**config.mk**
```make
export PLATFORM = asap7
export DESIGN_NAME = wb_writer
export DESIGN_NICKNAME = d
export VERILOG_FILES = /design/src/rtl/wb_pkg.sv /design/src/rtl/wb_queue.sv /design/src/rtl/wb_writer.sv
export SDC_FILE = /design/constraint.sdc
export NUM_CORES = 1
export LEC_CHECK = 0
export BUFFER_PORTS_ARGS = -buffer_cell BUFx4_ASAP7_75t_R
export CAP_MARGIN = 10
export CELL_PAD_IN_SITES_DETAIL_PLACEMENT = 2
export CELL_PAD_IN_SITES_GLOBAL_PLACEMENT = 2
export CORE_UTILIZATION = 38
export CORNER = BC
export DETAILED_ROUTE_END_ITERATION = 8
export PLACE_DENSITY_LB_ADDON = 0.1
export SYNTH_ARGS = -nofsm -noshare
export SYNTH_HDL_FRONTEND = slang
export SYNTH_SLANG_ARGS = --single-unit
```
**constraint.sdc**
```tcl
# times in ps, capacitances in fF
create_clock -name clk -period 200 [get_ports clk]
set_input_delay 0 -clock clk [delete_from_list [all_inputs] [get_ports clk]]
set_output_delay 0 -clock clk [all_outputs]
set_load 2 [all_outputs]
```
**src/rtl/wb_pkg.sv**
```systemverilog
// Shared types for the write-back writer: default widths and the queued entry format.
// Build option WB_BYPASS_EN (see wb_writer) adds forwarding of queued values to ID.
package wb_pkg;

  localparam int WB_ADDR_W = 5;
  localparam int WB_DATA_W = 32;

  typedef struct packed {
    logic [WB_ADDR_W-1:0] rd;
    logic [WB_DATA_W-1:0] data;
  } wb_entry_t;

endpackage

```
**src/rtl/wb_queue.sv**
```systemverilog
// Circular FIFO of pending register writes; caller never pushes when full or pops when empty.
// With WB_BYPASS_EN the storage and read pointer are exported for the forwarding compare.
module wb_queue
  import wb_pkg::*;
#(
  parameter int DEPTH = 2
) (
  input  logic                     clk,
  input  logic                     rst,
  input  logic                     push,
  input  wb_entry_t                push_entry,
  input  logic                     pop,
  output wb_entry_t                head,
  output logic [$clog2(DEPTH):0]   count
`ifdef WB_BYPASS_EN
  ,
  output wb_entry_t                entries [DEPTH],
  output logic [$clog2(DEPTH)-1:0] oldest
`endif
);

  localparam int PTR_W = $clog2(DEPTH);

  wb_entry_t        mem [DEPTH];
  logic [PTR_W-1:0] rd_ptr;
  logic [PTR_W-1:0] wr_ptr;

  // DEPTH is a power of two, so pointers wrap by plain overflow.
  always_ff @(posedge clk) begin
    if (rst) begin
      rd_ptr <= '0;
      wr_ptr <= '0;
      count  <= '0;
    end else begin
      if (push) wr_ptr <= wr_ptr + 1'b1;
      if (pop)  rd_ptr <= rd_ptr + 1'b1;
      case ({push, pop})
        2'b10:   count <= count + 1'b1;
        2'b01:   count <= count - 1'b1;
        default: count <= count;
      endcase
    end
  end

  always_ff @(posedge clk) begin
    if (push) mem[wr_ptr] <= push_entry;
  end

  assign head = mem[rd_ptr];

`ifdef WB_BYPASS_EN
  assign entries = mem;
  assign oldest  = rd_ptr;
`endif

endmodule

```
**src/rtl/wb_writer.sv**
```systemverilog
// Write-back driver: filters retiring results, queues them, and drains one register write per cycle.
// Define WB_BYPASS_EN to add ReadRegister1/2 forwarding from queued and in-flight writes.
module wb_writer
  import wb_pkg::*;
#(
  parameter int ADDR_W = WB_ADDR_W,
  parameter int DATA_W = WB_DATA_W,
  parameter int DEPTH  = 2
) (
  input  logic                   clk,
  input  logic                   rst,
  input  logic                   InValid,
  output logic                   InReady,
  input  logic                   InRegWrite,
  input  logic [ADDR_W-1:0]      InRd,
  input  logic [DATA_W-1:0]      InData,
  input  logic                   WbStall,
  output logic                   RegWrite,
  output logic [ADDR_W-1:0]      WriteRegister,
  output logic [DATA_W-1:0]      WriteData,
  output logic [$clog2(DEPTH):0] QueueCount
`ifdef WB_BYPASS_EN
  ,
  input  logic [ADDR_W-1:0]      ReadRegister1,
  input  logic [ADDR_W-1:0]      ReadRegister2,
  output logic                   Fwd1Hit,
  output logic                   Fwd2Hit,
  output logic [DATA_W-1:0]      Fwd1Data,
  output logic [DATA_W-1:0]      Fwd2Data
`endif
);

  localparam int PTR_W = $clog2(DEPTH);
  localparam int CNT_W = PTR_W + 1;

  logic      accept;
  logic      push;
  logic      pop;
  wb_entry_t push_entry;
  wb_entry_t head;

`ifdef WB_BYPASS_EN
  wb_entry_t        entries [DEPTH];
  logic [PTR_W-1:0] oldest;
`endif

  // Ready depends on occupancy alone, so a full queue never takes a push alongside a pop.
  assign InReady = (QueueCount < CNT_W'(DEPTH));
  assign accept  = InValid && InReady;
  // Non-writing results and x0 targets complete the handshake but are never queued.
  assign push    = accept && InRegWrite && (InRd != '0);
  assign pop     = !WbStall && (QueueCount != '0);

  assign push_entry.rd   = InRd;
  assign push_entry.data = InData;

  wb_queue #(
    .DEPTH(DEPTH)
  ) u_queue (
    .clk        (clk),
    .rst        (rst),
    .push       (push),
    .push_entry (push_entry),
    .pop        (pop),
    .head       (head),
    .count      (QueueCount)
`ifdef WB_BYPASS_EN
    ,
    .entries    (entries),
    .oldest     (oldest)
`endif
  );

  always_ff @(posedge clk) begin
    if (rst) begin
      RegWrite      <= 1'b0;
      WriteRegister <= '0;
      WriteData     <= '0;
    end else if (pop) begin
      RegWrite      <= 1'b1;
      WriteRegister <= head.rd;
      WriteData     <= head.data;
    end else begin
      RegWrite      <= 1'b0;
    end
  end

`ifdef WB_BYPASS_EN
  // Scan oldest to youngest so the youngest match overrides; output register is the fallback.
  function automatic logic [DATA_W:0] lookup(input logic [ADDR_W-1:0] rs);
    logic [DATA_W:0]  res;
    logic [PTR_W-1:0] idx;
    res = '0;
    if (rs != '0) begin
      if (RegWrite && (WriteRegister == rs)) res = {1'b1, WriteData};
      for (int k = 0; k < DEPTH; k++) begin
        idx = oldest + PTR_W'(k);
        if ((CNT_W'(k) < QueueCount) && (entries[idx].rd == rs))
          res = {1'b1, entries[idx].data};
      end
    end
    return res;
  endfunction

  always_comb begin
    {Fwd1Hit, Fwd1Data} = lookup(ReadRegister1);
    {Fwd2Hit, Fwd2Data} = lookup(ReadRegister2);
  end
`endif

endmodule

```
**asap7_excerpts/config.mk**
```make
# Excerpt of asap7/config.mk
# A value set with ?= is a default, which the design's own settings replace.
export DONT_USE_CELLS          = *x1p*_ASAP7* *xp*_ASAP7*
export DONT_USE_CELLS          += SDF* ICG*
export MIN_ROUTING_LAYER       ?= M2
export MIN_CLK_ROUTING_LAYER   ?= M4
export MAX_ROUTING_LAYER       ?= M7
```
**asap7_excerpts/tech.lef**
```lef
# Excerpt of asap7/lef/asap7_tech_1x_201209.lef
LAYER M2
  TYPE ROUTING ;
  DIRECTION HORIZONTAL ;
  WIDTH 0.018 ;
  PITCH 0.045 0.036 ;
END M2
LAYER M3
  TYPE ROUTING ;
  DIRECTION VERTICAL ;
  PITCH 0.036 ;
  WIDTH 0.018 ;
END M3
LAYER M4
  TYPE ROUTING ;
  DIRECTION HORIZONTAL ;
  PITCH 0.048 ;
  WIDTH 0.024 ;
END M4
LAYER M5
  TYPE ROUTING ;
  DIRECTION VERTICAL ;
  PITCH 0.048 ;
  WIDTH 0.024 ;
END M5
LAYER M6
  TYPE ROUTING ;
  DIRECTION HORIZONTAL ;
  PITCH 0.064 ;
  WIDTH 0.032 ;
END M6
LAYER M7
  TYPE ROUTING ;
  DIRECTION VERTICAL ;
  PITCH 0.064 ;
  WIDTH 0.032 ;
  TYPE ROUTING ;
  DIRECTION VERTICAL ;
END M7
# Excerpt of asap7/lef/asap7sc7p5t_28_R_1x_220121a.lef
SITE asap7sc7p5t
  CLASS CORE ;
  SIZE 0.054 BY 0.270 ;
END asap7sc7p5t
```
**asap7_excerpts/setRC.tcl**
```tcl
# Excerpt of asap7/setRC.tcl
# kohm/um and fF/um, for estimates until the routed wires are extracted.
set_layer_rc -layer M2 -resistance 4.62311E-02 -capacitance 1.84542E-01
set_layer_rc -layer M3 -resistance 3.63251E-02 -capacitance 1.53955E-01
set_layer_rc -layer M4 -resistance 2.03083E-02 -capacitance 1.89434E-01
set_layer_rc -layer M5 -resistance 1.93005E-02 -capacitance 1.71593E-01
set_layer_rc -layer M6 -resistance 1.18619E-02 -capacitance 1.76146E-01
set_layer_rc -layer M7 -resistance 1.25311E-02 -capacitance 1.47030E-01
set_wire_rc -signal -resistance 3.23151E-02 -capacitance 1.73323E-01
set_wire_rc -clock -resistance 5.13971E-02 -capacitance 1.44549E-01
```
**asap7_excerpts/cells.lib**
```liberty
/* An excerpt, not the whole library; the values are those that the flow read. Cells: for some kinds
   of gate, the type with the most total area after synthesis of run 1. Some cells of the worst
   setup path after layout of run 1 are included. Some of that path's arcs have their delay table,
   with only the index points near the path's slews and loads. Where several tables fit an arc's
   edges, the slowest sets its delay; tables that set no delay on this path are left out. All files
   have the units and conditions of the first. Everything else is left out. */
/* asap7/lib/NLDM/asap7sc7p5t_AO_RVT_FF_nldm_211120.lib.gz */
library (asap7sc7p5t_AO_RVT_FF_nldm_211120) {
  delay_model : table_lookup;
  capacitive_load_unit (1,ff);
  leakage_power_unit : "1pW";
  time_unit : "1ps";
  voltage_unit : "1V";
  input_threshold_pct_fall : 50;
  input_threshold_pct_rise : 50;
  nom_temperature : 0;
  nom_voltage : 0.77;
  output_threshold_pct_fall : 50;
  output_threshold_pct_rise : 50;
  slew_lower_threshold_pct_fall : 10;
  slew_lower_threshold_pct_rise : 10;
  slew_upper_threshold_pct_fall : 90;
  slew_upper_threshold_pct_rise : 90;
  operating_conditions (PVT_0P77V_0C) {
    process : 1;
    temperature : 0;
    voltage : 0.77;
  }
  lu_table_template (delay_template_7x7_x1) {
    variable_1 : input_net_transition;
    variable_2 : total_output_net_capacitance;
  }
  cell (AO21x1_ASAP7_75t_R) {
    area : 0.08748;
    pin (Y) {
      direction : output;
      function : "(A1 * A2) + (B)";
      max_capacitance : 46.08;
      timing () {
        related_pin : "B";
        timing_sense : positive_unate;
        timing_type : combinational;
        when : "(!A1 * A2)";
        cell_fall (delay_template_7x7_x1) {
          index_1 ("10, 20");
          index_2 ("0.72, 1.44");
          values ( \
            "16.1007, 18.2854", \
            "18.1893, 20.3957" \
          );
        }
      }
    }
    pin (A1) {
      direction : input;
      capacitance : 0.620008;
    }
    pin (A2) {
      direction : input;
      capacitance : 0.634173;
    }
    pin (B) {
      direction : input;
      capacitance : 0.634463;
    }
  }
  cell (AOI211x1_ASAP7_75t_R) {
    area : 0.17496;
    leakage_power () {
      value : 49.4074;
    }
    pin (Y) {
      direction : output;
      function : "(!A1 * !B * !C) + (!A2 * !B * !C)";
      max_capacitance : 46.08;
    }
    pin (A1) {
      direction : input;
      capacitance : 0.91577;
    }
    pin (A2) {
      direction : input;
      capacitance : 0.997;
    }
    pin (B) {
      direction : input;
      capacitance : 0.975073;
    }
    pin (C) {
      direction : input;
      capacitance : 1.05968;
    }
  }
}
/* asap7/lib/NLDM/asap7sc7p5t_INVBUF_RVT_FF_nldm_220122.lib.gz */
library (asap7sc7p5t_INVBUF_RVT_FF_nldm_211120) {
  lu_table_template (delay_template_7x7_x1) {
    variable_1 : input_net_transition;
    variable_2 : total_output_net_capacitance;
  }
  cell (BUFx3_ASAP7_75t_R) {
    area : 0.08748;
    pin (Y) {
      direction : output;
      function : "A";
      max_capacitance : 92.16;
      timing () {
        related_pin : "A";
        timing_sense : positive_unate;
        timing_type : combinational;
        cell_rise (delay_template_7x7_x1) {
          index_1 ("10, 20, 40");
          index_2 ("11.52, 23.04, 46.08");
          values ( \
            "22.9715, 33.2555, 53.6453", \
            "25.6585, 35.9459, 56.3511", \
            "29.4169, 39.6587, 60.0748" \
          );
        }
      }
    }
    pin (A) {
      direction : input;
      capacitance : 0.693513;
    }
  }
}
/* asap7/lib/NLDM/asap7sc7p5t_OA_RVT_FF_nldm_211120.lib.gz */
library (asap7sc7p5t_OA_RVT_FF_nldm_211120) {
  cell (OA211x2_ASAP7_75t_R) {
    area : 0.11664;
    leakage_power () {
      value : 109.87;
    }
    pin (Y) {
      direction : output;
      function : "(A1 * B * C) + (A2 * B * C)";
      max_capacitance : 92.16;
    }
    pin (A1) {
      direction : input;
      capacitance : 0.541166;
    }
    pin (A2) {
      direction : input;
      capacitance : 0.570419;
    }
    pin (B) {
      direction : input;
      capacitance : 0.437017;
    }
    pin (C) {
      direction : input;
      capacitance : 0.447261;
    }
  }
}
/* asap7/lib/NLDM/asap7sc7p5t_SIMPLE_RVT_FF_nldm_211120.lib.gz */
library (asap7sc7p5t_SIMPLE_RVT_FF_nldm_250407) {
  lu_table_template (delay_template_7x7) {
    variable_1 : input_net_transition;
    variable_2 : total_output_net_capacitance;
  }
  cell (AND3x2_ASAP7_75t_R) {
    area : 0.10206;
    pin (Y) {
      direction : output;
      function : "(A * B * C)";
      max_capacitance : 92.16;
      timing () {
        related_pin : "A";
        timing_sense : positive_unate;
        timing_type : combinational;
        cell_rise (delay_template_7x7) {
          index_1 ("20, 40");
          index_2 ("2.88, 5.76");
          values ( \
            "26.776, 31.6239", \
            "31.2559, 36.2005" \
          );
        }
      }
      timing () {
        related_pin : "C";
        timing_sense : positive_unate;
        timing_type : combinational;
        cell_rise (delay_template_7x7) {
          index_1 ("10, 20, 40");
          index_2 ("2.88, 5.76");
          values ( \
            "24.4839, 29.3456", \
            "25.763, 30.6164", \
            "27.8319, 32.7705" \
          );
        }
      }
    }
    pin (A) {
      direction : input;
      capacitance : 0.654126;
    }
    pin (B) {
      direction : input;
      capacitance : 0.612335;
    }
    pin (C) {
      direction : input;
      capacitance : 0.645518;
    }
  }
  cell (NAND2x1_ASAP7_75t_R) {
    area : 0.08748;
    cell_leakage_power : 73.0228;
    leakage_power () {
      value : 73.0228;
    }
    pin (Y) {
      direction : output;
      function : "(!A) + (!B)";
      max_capacitance : 46.08;
    }
    pin (A) {
      direction : input;
      capacitance : 1.07898;
    }
    pin (B) {
      direction : input;
      capacitance : 1.08055;
    }
  }
  cell (NOR2x1_ASAP7_75t_R) {
    area : 0.08748;
    pin (Y) {
      direction : output;
      function : "(!A * !B)";
      max_capacitance : 46.08;
      timing () {
        related_pin : "B";
        timing_sense : negative_unate;
        timing_type : combinational;
        cell_fall (delay_template_7x7) {
          index_1 ("40, 80, 160");
          index_2 ("0.72, 1.44, 2.88");
          values ( \
            "11.1162, 14.5169, 20.0074", \
            "14.1667, 18.6409, 25.8586", \
            "18.2503, 24.149, 33.5791" \
          );
        }
      }
    }
    pin (A) {
      direction : input;
      capacitance : 1.08944;
    }
    pin (B) {
      direction : input;
      capacitance : 1.10419;
    }
  }
}
/* asap7/lib/NLDM/asap7sc7p5t_SEQ_RVT_FF_nldm_220123.lib */
library (asap7sc7p5t_SEQ_RVT_FF_nldm_220123) {
  lu_table_template (delay_template_7x7) {
    variable_1 : input_net_transition;
    variable_2 : total_output_net_capacitance;
  }
  cell (DFFHQNx1_ASAP7_75t_R) {
    area : 0.2916;
    leakage_power () {
      value : 150.698;
    }
    pin (QN) {
      direction : output;
      function : "IQN";
      max_capacitance : 46.08;
      timing () {
        related_pin : "CLK";
        timing_sense : non_unate;
        timing_type : rising_edge;
        cell_rise (delay_template_7x7) {
          index_1 ("10, 20, 40");
          index_2 ("2.88, 5.76, 11.52");
          values ( \
            "44.0722, 53.2093, 69.1807", \
            "46.6707, 55.7888, 71.7458", \
            "50.3807, 59.4977, 75.4545" \
          );
        }
      }
    }
    pin (CLK) {
      direction : input;
      capacitance : 0.52201;
    }
    pin (D) {
      direction : input;
      capacitance : 0.62135;
    }
    ff (IQN,IQNN) {
      clocked_on : "CLK";
      next_state : "!D";
    }
  }
}
```
After elaboration in Yosys (flattened, before gate mapping)
Memory sizes are Yosys's and may differ from the RTL's. A register that Yosys moved wholly into a read port is not among the register bits.
Index checks and enable logic that the tools add are counted.
{"block": "totals", "register_bits": 5, "latch_bits": 0, "mem_bits_rw": 74, "rom_bits": 0, "inputBits": 42, "out_inout_bits": 41, "word_cells": 24, "memories": 1}
{"block": "op_classes", "n_addsub": 4, "n_mul": 0, "div_mod_pow": 0, "magnitude_cmp": 1, "eq_ne": 2, "n_shift": 0, "mux": 4, "bitwise": 0, "n_reduce_logical": 8}
{"memory": "u_queue.mem", "depth": 2, "width": 37, "rd": 1, "rd_ports_with_merged_regs": 1, "write_ports": 1, "line": "wb_queue.sv:24", "rtl": "wb_entry_t mem [DEPTH];"}
{"operator": "nonzero test 5 bit", "count": 1}
{"operator": "logical AND 1 bit", "count": 4}
{"operator": "case mux 2 bit (2 select lines)", "count": 1}
{"operator": "nonzero test 2 bit", "count": 2}
{"operator": "2-to-1 mux 1 bit", "count": 3}
{"operator": "adder 1 bit, second input constant", "count": 2}
{"operator": "adder 2 x 1 -> 2 bit, second input constant", "count": 1}
{"operator": "equality test 2 x 1 -> 1 bit, second input constant", "count": 1}
{"operator": "equality test 2 bit, second input constant", "count": 1}
{"operator": "< comparator 2 bit, second input constant", "count": 1}
{"operator": "subtractor 2 x 1 -> 2 bit, second input constant", "count": 1}
{"operator": "zero test 1 bit", "count": 1}

Logic depth before layout (Yosys ltp)
Gate-level depths: netlist of run 1.
{"block": "logic_depth", "word_depth": 6, "depth_mapped": 6, "mapped_depth_nobuf": 4}

Hierarchy
A second synthesis of run 1 with hierarchy kept.
{"block": "unflattened", "hier_cells": 559, "area_unflattened_um2": 73.279}
{"module": "wb_queue", "instances": 1, "cells_per_inst": 383, "area_per_inst_um2": 50.257, "seq_area_each_um2": 23.036}
{"module": "wb_writer", "instances": 1, "cells_per_inst": 176, "area_per_inst_um2": 23.022, "seq_area_each_um2": 11.081}

Least setup slack after synthesis of run 1
No wires, ideal clock.
{"block": "synth_path", "path_type": "reg2reg", "start": "register u_queue.count[1]", "end": "memory u_queue.mem[0][10] in the netlist's numbering", "setup_time_ps": 15.0, "t_arrival_ps": 155.0, "required_time_ps": 185.0, "path_slack_ps": 30.0, "path_stages_with_launch": 6, "path_buffers": 2, "synth_period_minus_slack_ps": 170.0, "path_cell_list": "DFFHQNx1 > AND3x1 > AND3x1 > BUFx6f > BUFx3 > AO21x2"}
{"block": "synth_between", "elab_chain_cells": 6}
{"item": "start: declaration", "line": "wb_queue.sv:14", "rtl": "output logic [$clog2(DEPTH):0] count"}
{"item": "start signal: assignment", "line": "wb_queue.sv:38", "rtl": "2'b10: count <= count + 1'b1;"}
{"item": "start signal: assignment", "line": "wb_queue.sv:39", "rtl": "2'b01: count <= count - 1'b1;"}
{"item": "start signal: assignment", "line": "wb_queue.sv:40", "rtl": "default: count <= count;"}
{"item": "< comparator 2 bit", "line": "wb_writer.sv:48", "rtl": "assign InReady = (QueueCount < CNT_W'(DEPTH));"}
{"item": "logical AND 1 bit", "line": "wb_writer.sv:49", "rtl": "assign accept = InValid && InReady;"}
{"item": "logical AND 1 bit (2 in series)", "line": "wb_writer.sv:51", "rtl": "assign push = accept && InRegWrite && (InRd != '0);"}
{"item": "2-to-1 mux 1 bit", "line": "wb_queue.sv:46", "rtl": "if (push) mem[wr_ptr] <= push_entry;"}
{"item": "2-to-1 mux 1 bit (implied by the code)", "line": "wb_queue.sv:46"}
{"item": "end: declaration", "line": "wb_queue.sv:24"}
Every way passes these cells.

Worst setup path after layout of run 1
{"block": "layout_path", "start": "register u_queue.count[1]", "end": "memory u_queue.mem[0][35] in the netlist's numbering"}
Same word-level chain as after synthesis.

The excerpt's cells in the synthesized netlist of run 1
{"cell_type": "DFFHQNx1", "count": 116, "total_area_um2": 33.826}
{"cell_type": "AOI211x1", "count": 37, "total_area_um2": 6.474}
{"cell_type": "OA211x2", "count": 37, "total_area_um2": 4.316}
{"cell_type": "NAND2x1", "count": 38, "total_area_um2": 3.324}
{"cell_type": "NOR2x1", "count": 38, "total_area_um2": 3.324}
{"cell_type": "AO21x1", "count": 10, "total_area_um2": 0.875}
{"cell_type": "BUFx3", "count": 2, "total_area_um2": 0.175}
{"cell_type": "types not in the excerpt (15)", "count": 196, "total_area_um2": 16.927}
{"cell_type": "total", "count": 474, "total_area_um2": 69.240}

Slew, load and delay along the final worst setup path of run 1
Loads are pin plus wire capacitance. Wire resistance can move a delay away from a plain table lookup.
{"block": "layout_launch", "path_type": "reg2reg", "launch_clock_arrival_ps": 60.0}
{"cell_type": "DFFHQNx1", "pins": "CLK -> QN", "edge_in_out": "rise -> rise", "input_wire_delay_ps": 0.0, "input_slew_ps": 10.5, "load_cap_fF": 4.20, "cell_delay_ps": 47.9}
{"cell_type": "AND3x2", "pins": "A -> Y", "edge_in_out": "rise -> rise", "input_wire_delay_ps": 1.0, "input_slew_ps": 35.1, "load_cap_fF": 4.30, "cell_delay_ps": 32.4}
{"cell_type": "AND3x2", "pins": "C -> Y", "edge_in_out": "rise -> rise", "input_wire_delay_ps": 0.4, "input_slew_ps": 19.9, "load_cap_fF": 3.71, "cell_delay_ps": 27.0}
{"cell_type": "BUFx3", "pins": "A -> Y", "edge_in_out": "rise -> rise", "input_wire_delay_ps": 0.2, "input_slew_ps": 17.9, "load_cap_fF": 18.60, "cell_delay_ps": 29.4}
{"cell_type": "NOR2x1", "pins": "B -> Y", "edge_in_out": "rise -> fall", "input_wire_delay_ps": 3.5, "input_slew_ps": 44.5, "load_cap_fF": 0.98, "cell_delay_ps": 12.7}
{"cell_type": "AO21x1", "pins": "B -> Y", "edge_in_out": "fall -> fall", "input_wire_delay_ps": 0.1, "input_slew_ps": 14.5, "load_cap_fF": 1.17, "cell_delay_ps": 18.4}
{"cell_type": "BUFx2", "pins": "A -> Y", "edge_in_out": "fall -> fall", "input_wire_delay_ps": 0.2, "input_slew_ps": 10.0, "load_cap_fF": 1.12, "cell_delay_ps": 14.5}
{"block": "layout_capture", "t_arrival_ps": 247.9, "required_time_ps": 254.8, "path_slack_ps": 6.9}

==> impl_metrics.py, run 1 <==
metrics = {
    "run_status": {
        "status": "finished, final reports clean",
    },
    "sta": {
        "worstMarginPinSlew_ps": 124.7,
        "fin_crit_sh": 0.9655,
        "timing.fmax_mhz": 5179,
        "drv_slew": 0,
        "finalCriticalPeriod_ps": 193.1,
        "rsz0062_at_grt": "false",
        "hold_viol_final": 0,
        "report.final.setup_viol": 0,
        "fin_tns_setup_ps": 0,
        "maxSlewHeadroom": 0.6104,
        "clock_skew_ps": 3.057,
    },
    "placement": {
        "gp_routability_congestion": 0.5207,
        "dp_hpwl_um": 931.6,
        "buffer_ports.inserted": 82,
    },
    "cts": {
        "max-clock-path-buffers": 2,
        "cts_num_sinks": 116,
        "cts_buffers": 17,
        "cts.root.buffer_cell": "BUFx4",
        "cts_post_setup_buffers_inserted": 0,
        "tritoncts_clock_tree": "built",
        "path_clk_slew_ps": 10,
        "clock_tree.htree_level_count": 4,
        "clk-insertion-delay-late_ps": 60,
    },
    "critical_path": {
        "timing.critical_path.required_ps": 255,
        "critPathArrivalTime_ps": 248,
        "critical_path_peak_fanout": 18,
        "timing.setup.critical_path_class": "flip-flop to flip-flop",
        "worstSetupStartpointType": "flip-flop",
        "worst_setup_path_end_kind": "flip-flop",
    },
    "synthesis": {
        "postSynthAreaPerCell_um2": 0.1461,
        "yosys_warnings": 1,
        "synth.cells.most_frequent": "DFFHQNx1 (116), INVx1 (44), NAND2x1 (38), NOR2x1 (38), OA21x2 (38)",
        "synth-seq-cells": 116,
        "ys_dominant_reg_cell": "DFFHQNx1",
        "yosys-top-cells-area": "DFFHQNx1 (49%), AOI211x1 (9.3%), OA211x2 (6.2%), OA21x2 (5.6%), NAND2x1 (4.8%)",
        "synth_area_um2": 69.24,
        "netlist-cell-type-count": 22,
        "asyncSetResetFlopFracSynth": 0,
        "post-synth-top-area-fraction": 0.4885,
        "synth_seq_area_share": 0.4885,
        "post_synth_inst_count": 474,
        "synthMostInstantiatedCell": "DFFHQNx1",
        "postSynthNetCount": 516,
        "synth.largest_area_cell": "DFFHQNx1",
    },
    "drt": {
        "postRouteAntennaNets": 0,
        "drc": 0,
        "detail_route.vias_per_cell": 6.093,
        "drt_iter0_markers": 61,
        "avgRoutedWirePerCell_um": 2.034,
        "firstDrtPassIters": 4,
        "drt_wl_total_um": 1749,
        "num_vias": 5240,
    },
    "power_and_ir_drop": {
        "peak_supply_drop_uv": 8496,
        "power.density_cell_area_nw_per_um2": 29430,
        "p_leak_nw": 62.49,
    },
    "floorplan": {
        "std_cell_rows": 49,
        "dieHeight_um": 15.50,
        "start_util": 0.3892,
        "die_w_um": 15.50,
        "fp.dieArea_um2": 240.2,
        "area_of_the_core_um2": 177.9,
        "design.portCount": 83,
    },
    "finish": {
        "syn_to_final_growth_pct": 42.05,
        "final_layout_fill_cell_count": 1220,
        "drive_gt1_frac": 0.6207,
        "fin_util": 0.5529,
        "diodes": 0,
        "nNetsFinal": 791,
    },
    "global_routing": {
        "pin_count_of_the_biggest_net_entering_global_routing": 38,
        "wire_length_of_the_first_global_routing_pass_um": 2558,
        "grt.overflow.total": 0,
        "grt_util_all_layers": 0.08318,
        "grt_pass1_vias": 5231,
    },
    "job": {
        "cap_violations": 0,
    },
    "hold_path": {
        "worst_hold_check_path_type": "input pin to flip-flop",
    },
}
## sequential cells by signal, indices dropped and copies added (netlist names)
name	flops
u_queue.mem	74
WriteData	32
WriteRegister	5
u_queue.count	2
RegWrite	1
u_queue.rd_ptr	1
u_queue.wr_ptr	1
## placed cells by master, fill, tap and decap left out, drive strengths merged
cell type,n
NOR2,38
OA21,38
OR2,37
NAND2,38
AND2,3
OR3,1
AOI211,37
OA211,37
AND3,5
DFFHQN,116
NAND3,1
BUF,319
INV,49
AOI21,1
OR5,1
XNOR2,1
AO21,40
## layer usage
layer / GRT usage / up-vias / wire [µm]
M7: 0 / - / 0
M6: 0 / 0 / 0
M5: 0.02665 / 0 / 58
M4: 0.02581 / 63 / 88
M3: 0.1717 / 171 / 907
M2: 0.1797 / 2867 / 695
M1: - / 2139 / -
## worst max-delay path: stages, from the launching register on
cell and delay, ps:
DFFHQNx1 48, AND3x2 32, AND3x2 27, BUFx3 29, NOR2x1 13, AO21x1 18
BUFx2 15
## through the flow
step	instances	area (µm²)	setup slack (ps)	hold WS, ps	power (mW)
2_1_floorplan	474	69.24	29.95	3.578	1.582
3_3_place_gp	633	78.62	25.26	21.74	1.665
3_5_place_dp	633	78.62	19.65	22.11	1.673
4_1_cts	800	93.97	8.410	-39.61	2.862
5_1_grt	860	98.36	1.634	1.789	2.971
6_report	860	98.36	6.902	4.135	2.895
## path summary, 6_finish.rpt
path	startpoint	end	slack, ps	cells after the start
setup / recovery	u_queue.count[1]$_SDFFE_PP0P_	u_queue.mem[0][35]$_DFFE_PP_	7	6
hold reg to reg	WriteData[18]$_SDFFE_PP0P_	WriteData[18]$_SDFFE_PP0P_	40	1
setup reg to reg	u_queue.count[1]$_SDFFE_PP0P_	u_queue.mem[0][35]$_DFFE_PP_	7	6
hold / removal	rst	u_queue.wr_ptr$_SDFFE_PP0P_	4	6
## cells by family after synthesis
| family | count (synthesis) | share of synthesized area |
|---|---|---|
| AOI/OAI and AO/OA | 153 | 0.2704 |
| xor gates and xnor gates | 1 | 0.002316 |
| buffers and inverters | 80 | 0.08065 |
| DFF | 116 | 0.4885 |
| and+or+nand+nor | 124 | 0.1581 |
## power breakdown
part | leakage (nW) | internal, mW | switching (mW) | total [mW]
combinational | 39.5 | 0.375 | 0.206 | 0.581
sequential | 17.9 | 1.12 | 0.103 | 1.22
clock | 5.08 | 0.719 | 0.375 | 1.09
## repair_timing
item	CTS	global route
gates resized for setup	0	1
endpoints found under the hold margin	111	70
endpoints found under the setup margin	0	1
hold buffers	135	60
## cell type report
| type | instances | area, µm² | area share |
|---|---|---|---|
| flip-flops and latches | 116 | 33.83 | 0.3439 |
| multi-input cells | 278 | 29.99 | 0.3049 |
| repair buffers | 292 | 24.25 | 0.2465 |
| clock buffers | 27 | 5.147 | 0.05233 |
| well taps | 98 | 2.858 | 0.02905 |
| inverters | 44 | 1.925 | 0.01957 |
| clock inverters | 5 | 0.3645 | 0.003706 |
Power figures use the tool's default switching activity.
==> run 2: changes to the inputs <==
GPL_TIMING_DRIVEN = 0   (was unset)
RECOVER_POWER = 100   (was unset)
==> run 2 against run 1 <==
Die area unchanged. Combinational power is 3% higher. Maximum frequency is 2.1% lower. Power rose by 7.8%. Worst setup slack worse by 4.1 ps. Routed wire length is 15% higher. Design area rose by 2.5%. Critical path type unchanged. Largest power group is now the clock network.
==> impl_metrics.py, run 2 (same netlist as run 1, synthesis figures left out) <==
metrics = {
    "run_status": {
        "status": "finished, final reports clean",
    },
    "sta": {
        "report.final.setup_viol": 0,
        "hold_viol_final": 0,
        "finalCriticalPeriod_ps": 197.2,
        "finalWorstSetupSlack_ps": 2.806,
        "fin_crit_sh": 0.9860,
        "fin_tns_setup_ps": 0,
        "worstMarginPinSlew_ps": 49.83,
        "clock_skew_ps": 3.208,
        "timing.fmax_mhz": 5071,
        "maxSlewHeadroom": 0.8443,
        "drv_slew": 0,
    },
    "critical_path": {
        "worst_setup_path_end_kind": "flip-flop",
        "timing.critical_path.slowest_stage_cell": "DFFHQNx1",
        "reg2regPathDepth": 7,
        "timing.critical_path.required_ps": 252,
        "cpLargestDelayFamily": "buffers and inverters",
        "cpPeakStageDelay_ps": 50,
        "timing.setup.critical_path_class": "flip-flop to flip-flop",
        "crit_buf_inv": 3,
        "critPathArrivalTime_ps": 249,
        "cp.depth": 7,
        "path_cells": "AND3x2 > NAND3x1 > BUFx6f > BUFx4f > NAND2x1 > OA21x2 > BUFx2",
        "critical_path_peak_fanout": 10,
        "worstSetupStartpointType": "flip-flop",
    },
    "drt": {
        "m3_wirelength_um": 1092,
        "detail_route.vias_per_cell": 6.290,
        "firstDrtPassIters": 3,
        "num_vias": 5529,
        "drc": 0,
        "drt_iter0_markers": 69,
        "postRouteAntennaNets": 0,
        "drt_wl_total_um": 2015,
        "m4_wirelength_um": 79,
        "wirelength_m2_um": 785,
        "avgRoutedWirePerCell_um": 2.292,
    },
    "global_routing": {
        "grt_pass1_vias": 5598,
        "grt_util_all_layers": 0.09504,
        "grt.overflow.total": 0,
        "wire_length_of_the_first_global_routing_pass_um": 2871,
        "pin_count_of_the_biggest_net_entering_global_routing": 17,
    },
    "cts": {
        "clk-insertion-delay-late_ps": 61,
        "cts_num_sinks": 116,
        "tritoncts_clock_tree": "built",
        "cts.root.buffer_cell": "BUFx4",
        "path_clk_slew_ps": 11,
        "clock_tree.htree_level_count": 4,
        "max-clock-path-buffers": 2,
        "cts_buffers": 17,
    },
    "finish": {
        "postLayoutCellArea_um2": 100.9,
        "largest_register_ff_count": 74,
        "drive_gt1_frac": 0.6274,
        "reg.largest.list": "u_queue.mem: 74 flops, WriteData: 32 flops, WriteRegister: 5 flops",
        "max_flop_register": "u_queue.mem",
        "diodes": 0,
        "most-common-layout-cells": "BUFx2 (218), DFFHQNx1 (116), BUFx4 (82), INVx1 (44)",
        "final_common_cell": "BUFx2",
        "nNetsFinal": 810,
        "finish.cell_count_without_fillers": 879,
        "syn_to_final_growth_pct": 45.65,
    },
    "power_and_ir_drop": {
        "power.share.sequential": 0.392,
        "p_sw_mw": 0.7275,
        "p_leak_nw": 65.35,
        "p_sw_frac": 0.2332,
        "pwr-share-clk": 0.417,
        "power.density_cell_area_nw_per_um2": 30940,
        "fin_total_pwr_mw": 3.120,
        "intPower_mw": 2.393,
        "power_frac_comb": 0.191,
        "peak_supply_drop_uv": 11280,
    },
    "placement": {
        "dpl.cell_count": 653,
        "buffer_ports.inserted": 81,
        "gp_routability_congestion": 0.5378,
        "preCtsSetupSlack_ps": 19.62,
        "dp_hpwl_um": 1121,
        "placedInstanceArea_um2": 80.37,
    },
    "floorplan": {
        "fp.dieArea_um2": 240.2,
        "start_util": 0.3892,
        "die_w_um": 15.50,
        "dieHeight_um": 15.50,
        "design.portCount": 83,
        "area_of_the_core_um2": 177.9,
        "std_cell_rows": 49,
    },
    "job": {
        "cap_violations": 0,
    },
    "hold_path": {
        "min_path_cells": 5,
        "worst_hold_check_path_type": "input pin to flip-flop",
    },
}
## run 2: cell types whose count changed in the layout (fill, tap and decap cells not counted), moves of 2 or more
| cell | delta |
|---|---|
| BUFx2 | +21 |
| BUFx24 | +3 |
| BUFx3 | -5 |
| INVx3 | -2 |
## run 2: per-stage QoR
stage                     hold slack, ps  utilization
after global routing            -0.02619       0.5669
after global placement             21.70       0.4518
after CTS                         -40.11       0.5456
after detailed placement           21.93       0.4518
after floorplan                    3.578            -
final                             0.8649       0.5669
## run 2: power by group through the flow
stage / Combinational, mW / Clock (mW) / Sequential (mW)
detailed placement: 0.447 / 0 / 1.24
global route: 0.623 / 1.34 / 1.23
floorplan: 0.352 / 0 / 1.23
CTS: 0.556 / 1.31 / 1.22
global placement: 0.439 / 0 / 1.24
finish: 0.597 / 1.30 / 1.22
## run 2: final timing paths
path / startpoint / slack (ps) / to
max: u_queue.count[1]$_SDFFE_PP0P_ / 3 / u_queue.mem[1][15]$_DFFE_PP_
max reg2reg: u_queue.count[1]$_SDFFE_PP0P_ / 3 / u_queue.mem[1][15]$_DFFE_PP_
min reg2reg: WriteData[16]$_SDFFE_PP0P_ / 40 / WriteData[16]$_SDFFE_PP0P_
min: rst / 0.9 / WriteData[13]$_SDFFE_PP0P_
## run 2: per-layer routing
metal | GRT usage | vias up | part of all wire
M3 | 0.2083 | 177 | 0.54
M4 | 0.02370 | 62 | 0.039
M1 | - | 2178 | -
M5 | 0.02800 | 0 | 0.028
M7 | 0 | - | 0
M6 | 0 | 0 | 0
M2 | 0.1982 | 3112 | 0.39
## run 2: area by class of cell
class | instances | area, µm²
fillers | 1220 | 77.04
flip-flops and latches | 116 | 33.83
multi-input cells | 278 | 29.85
repair buffers | 275 | 22.41
clock buffers | 27 | 6.197
plain buffers | 36 | 3.353
well taps | 98 | 2.858
inverters | 44 | 1.925
clock inverters | 5 | 0.4374
## run 2: worst min-delay path: stages
cell and delay (ps):
BUFx2 10, BUFx2 12, BUFx2 14, BUFx2 25, AOI211x1 10
## run 2: timing repair
action	in CTS	in global routing
setup endpoints to repair	0	1
resized for setup	0	1
setup buffers	0	0
hold endpoints to repair	116	74
hold buffers	138	56
==> run 3: changes to the inputs <==
HOLD_SLACK_MARGIN = 2.0   (was unset)
==> run 3 against run 2 <==
Hold slack better by 4.4 ps. Critical endpoint unchanged. Via count increased by 0.38%. Count of clock-buffer cells in the layout unchanged. Cell count rose by 0.23%. Flip-flop and latch count stayed put. Routed wire length grew 0.65%. Non-clock buffer count is 2 higher. Critical path depth unchanged. Sequential power hardly changed. Core utilization grew 0.082 points. Clock skew increased by 0.30 ps. Design area is 0.14% higher.
==> impl_metrics.py, run 3 (same netlist as run 1, synthesis figures left out) <==
metrics = {
    "run_status": {
        "status": "finished, final reports clean",
    },
    "sta": {
        "timing.fmax_mhz": 5069,
        "fin_tns_setup_ps": 0,
        "clock_skew_ps": 3.507,
        "maxSlewHeadroom": 0.8428,
        "fin_crit_sh": 0.9864,
        "drv_slew": 0,
        "hold_viol_final": 0,
        "worstMarginPinSlew_ps": 50.30,
        "finalCriticalPeriod_ps": 197.3,
        "report.final.setup_viol": 0,
        "finalWorstSetupSlack_ps": 2.729,
    },
    "critical_path": {
        "worst_setup_path_end_kind": "flip-flop",
        "critical_path_peak_fanout": 10,
        "timing.setup.critical_path_class": "flip-flop to flip-flop",
        "timing.critical_path.required_ps": 252,
        "worstSetupStartpointType": "flip-flop",
        "critPathArrivalTime_ps": 250,
    },
    "cts": {
        "clk-insertion-delay-late_ps": 61,
        "cts_buffers": 17,
        "path_clk_slew_ps": 11,
        "clock_tree.htree_level_count": 4,
        "max-clock-path-buffers": 2,
        "tritoncts_clock_tree": "built",
        "cts_post_setup_buffers_inserted": 0,
        "cts_num_sinks": 116,
        "cts.root.buffer_cell": "BUFx4",
    },
    "power_and_ir_drop": {
        "p_leak_nw": 65.44,
        "peak_supply_drop_uv": 8902,
        "power.density_cell_area_nw_per_um2": 30910,
    },
    "finish": {
        "largest_register_ff_count": 74,
        "syn_to_final_growth_pct": 45.86,
        "most-common-layout-cells": "BUFx2 (220), DFFHQNx1 (116), BUFx4 (82), INVx1 (44)",
        "reg.largest.list": "u_queue.mem: 74 flops, WriteData: 32 flops, WriteRegister: 5 flops",
        "final_common_cell": "BUFx2",
        "max_flop_register": "u_queue.mem",
        "diodes": 0,
        "drive_gt1_frac": 0.6284,
        "nNetsFinal": 812,
    },
    "drt": {
        "drt_wl_total_um": 2028,
        "detail_route.vias_per_cell": 6.300,
        "drt_iter0_markers": 67,
        "postRouteAntennaNets": 0,
        "num_vias": 5550,
        "firstDrtPassIters": 3,
        "avgRoutedWirePerCell_um": 2.302,
        "drc": 0,
    },
    "floorplan": {
        "area_of_the_core_um2": 177.9,
        "std_cell_rows": 49,
        "start_util": 0.3892,
        "die_w_um": 15.50,
        "fp.dieArea_um2": 240.2,
        "design.portCount": 83,
        "dieHeight_um": 15.50,
    },
    "placement": {
        "dp_hpwl_um": 1121,
        "gp_routability_congestion": 0.5378,
        "buffer_ports.inserted": 81,
        "preCtsSetupSlack_ps": 19.62,
    },
    "global_routing": {
        "grt_util_all_layers": 0.09504,
        "wire_length_of_the_first_global_routing_pass_um": 2871,
        "grt_pass1_vias": 5598,
        "grt.overflow.total": 0,
        "pin_count_of_the_biggest_net_entering_global_routing": 17,
    },
    "job": {
        "cap_violations": 0,
    },
    "hold_path": {
        "worst_hold_check_path_type": "input pin to flip-flop",
    },
}
==> run 3: power by group <==
group | switching, mW | internal, mW
Combinational | 0.219 | 0.380
Sequential | 0.106 | 1.12
Clock | 0.403 | 0.898
==> run 3: layer usage <==
metal	wire length, µm	vias to the layer above	GRT usage
M1	-	2182	-
M2	782	3109	0.1982
M3	1108	192	0.2083
M4	84	67	0.02370
M5	53	0	0.02800
M6	0	0	0
M7	0	-	0
==> run 3: worst max-delay path, stage by stage (launching register included) <==
cell and delay (ps):
DFFHQNx1 50, AND3x2 32, NAND3x1 13, BUFx6f 22, BUFx4f 23, NAND2x1 13
OA21x2 17, BUFx2 14
==> run 3: worst paths after layout <==
| kind | start | to | slack [ps] | cells after the start |
|---|---|---|---|---|
| worst min-delay path | WbStall | u_queue.count[0]$_SDFFE_PP0P_ | 5 | 6 |
| worst max-delay path | u_queue.count[1]$_SDFFE_PP0P_ | u_queue.mem[1][15]$_DFFE_PP_ | 3 | 7 |
| worst min register to register | WriteData[16]$_SDFFE_PP0P_ | WriteData[16]$_SDFFE_PP0P_ | 40 | 1 |
| worst max register to register | u_queue.count[1]$_SDFFE_PP0P_ | u_queue.mem[1][15]$_DFFE_PP_ | 3 | 7 |
==> run 3: timing repair <==
item | CTS | global route
setup endpoints to repair | 0 | 1
gates resized for setup | 0 | 1
hold buffers | 138 | 58
endpoints found under the hold margin | 116 | 74
==> run 3: cell type report <==
class                   instances  area, µm²
clock buffers                  27      6.197
inverters                      44      1.925
flip-flops and latches        116      33.83
plain buffers                  36      3.353
fillers                      1225      76.89
well taps                      98      2.858
repair buffers                277      22.56
clock inverters                 5     0.4374
multi-input cells             278      29.85
==> run 3: per-stage QoR <==
stage	total power [mW]	hold slack, ps	utilization	instances	cell area [µm²]
6_report	3.122	5.281	0.5677	881	101.0
5_1_grt	3.191	5.194	0.5677	881	101.0
4_1_cts	3.082	-40.11	0.5456	823	97.06
3_5_place_dp	1.690	21.93	0.4518	653	80.37
3_3_place_gp	1.680	21.70	0.4518	653	80.37
2_1_floorplan	1.582	3.578	-	474	69.24
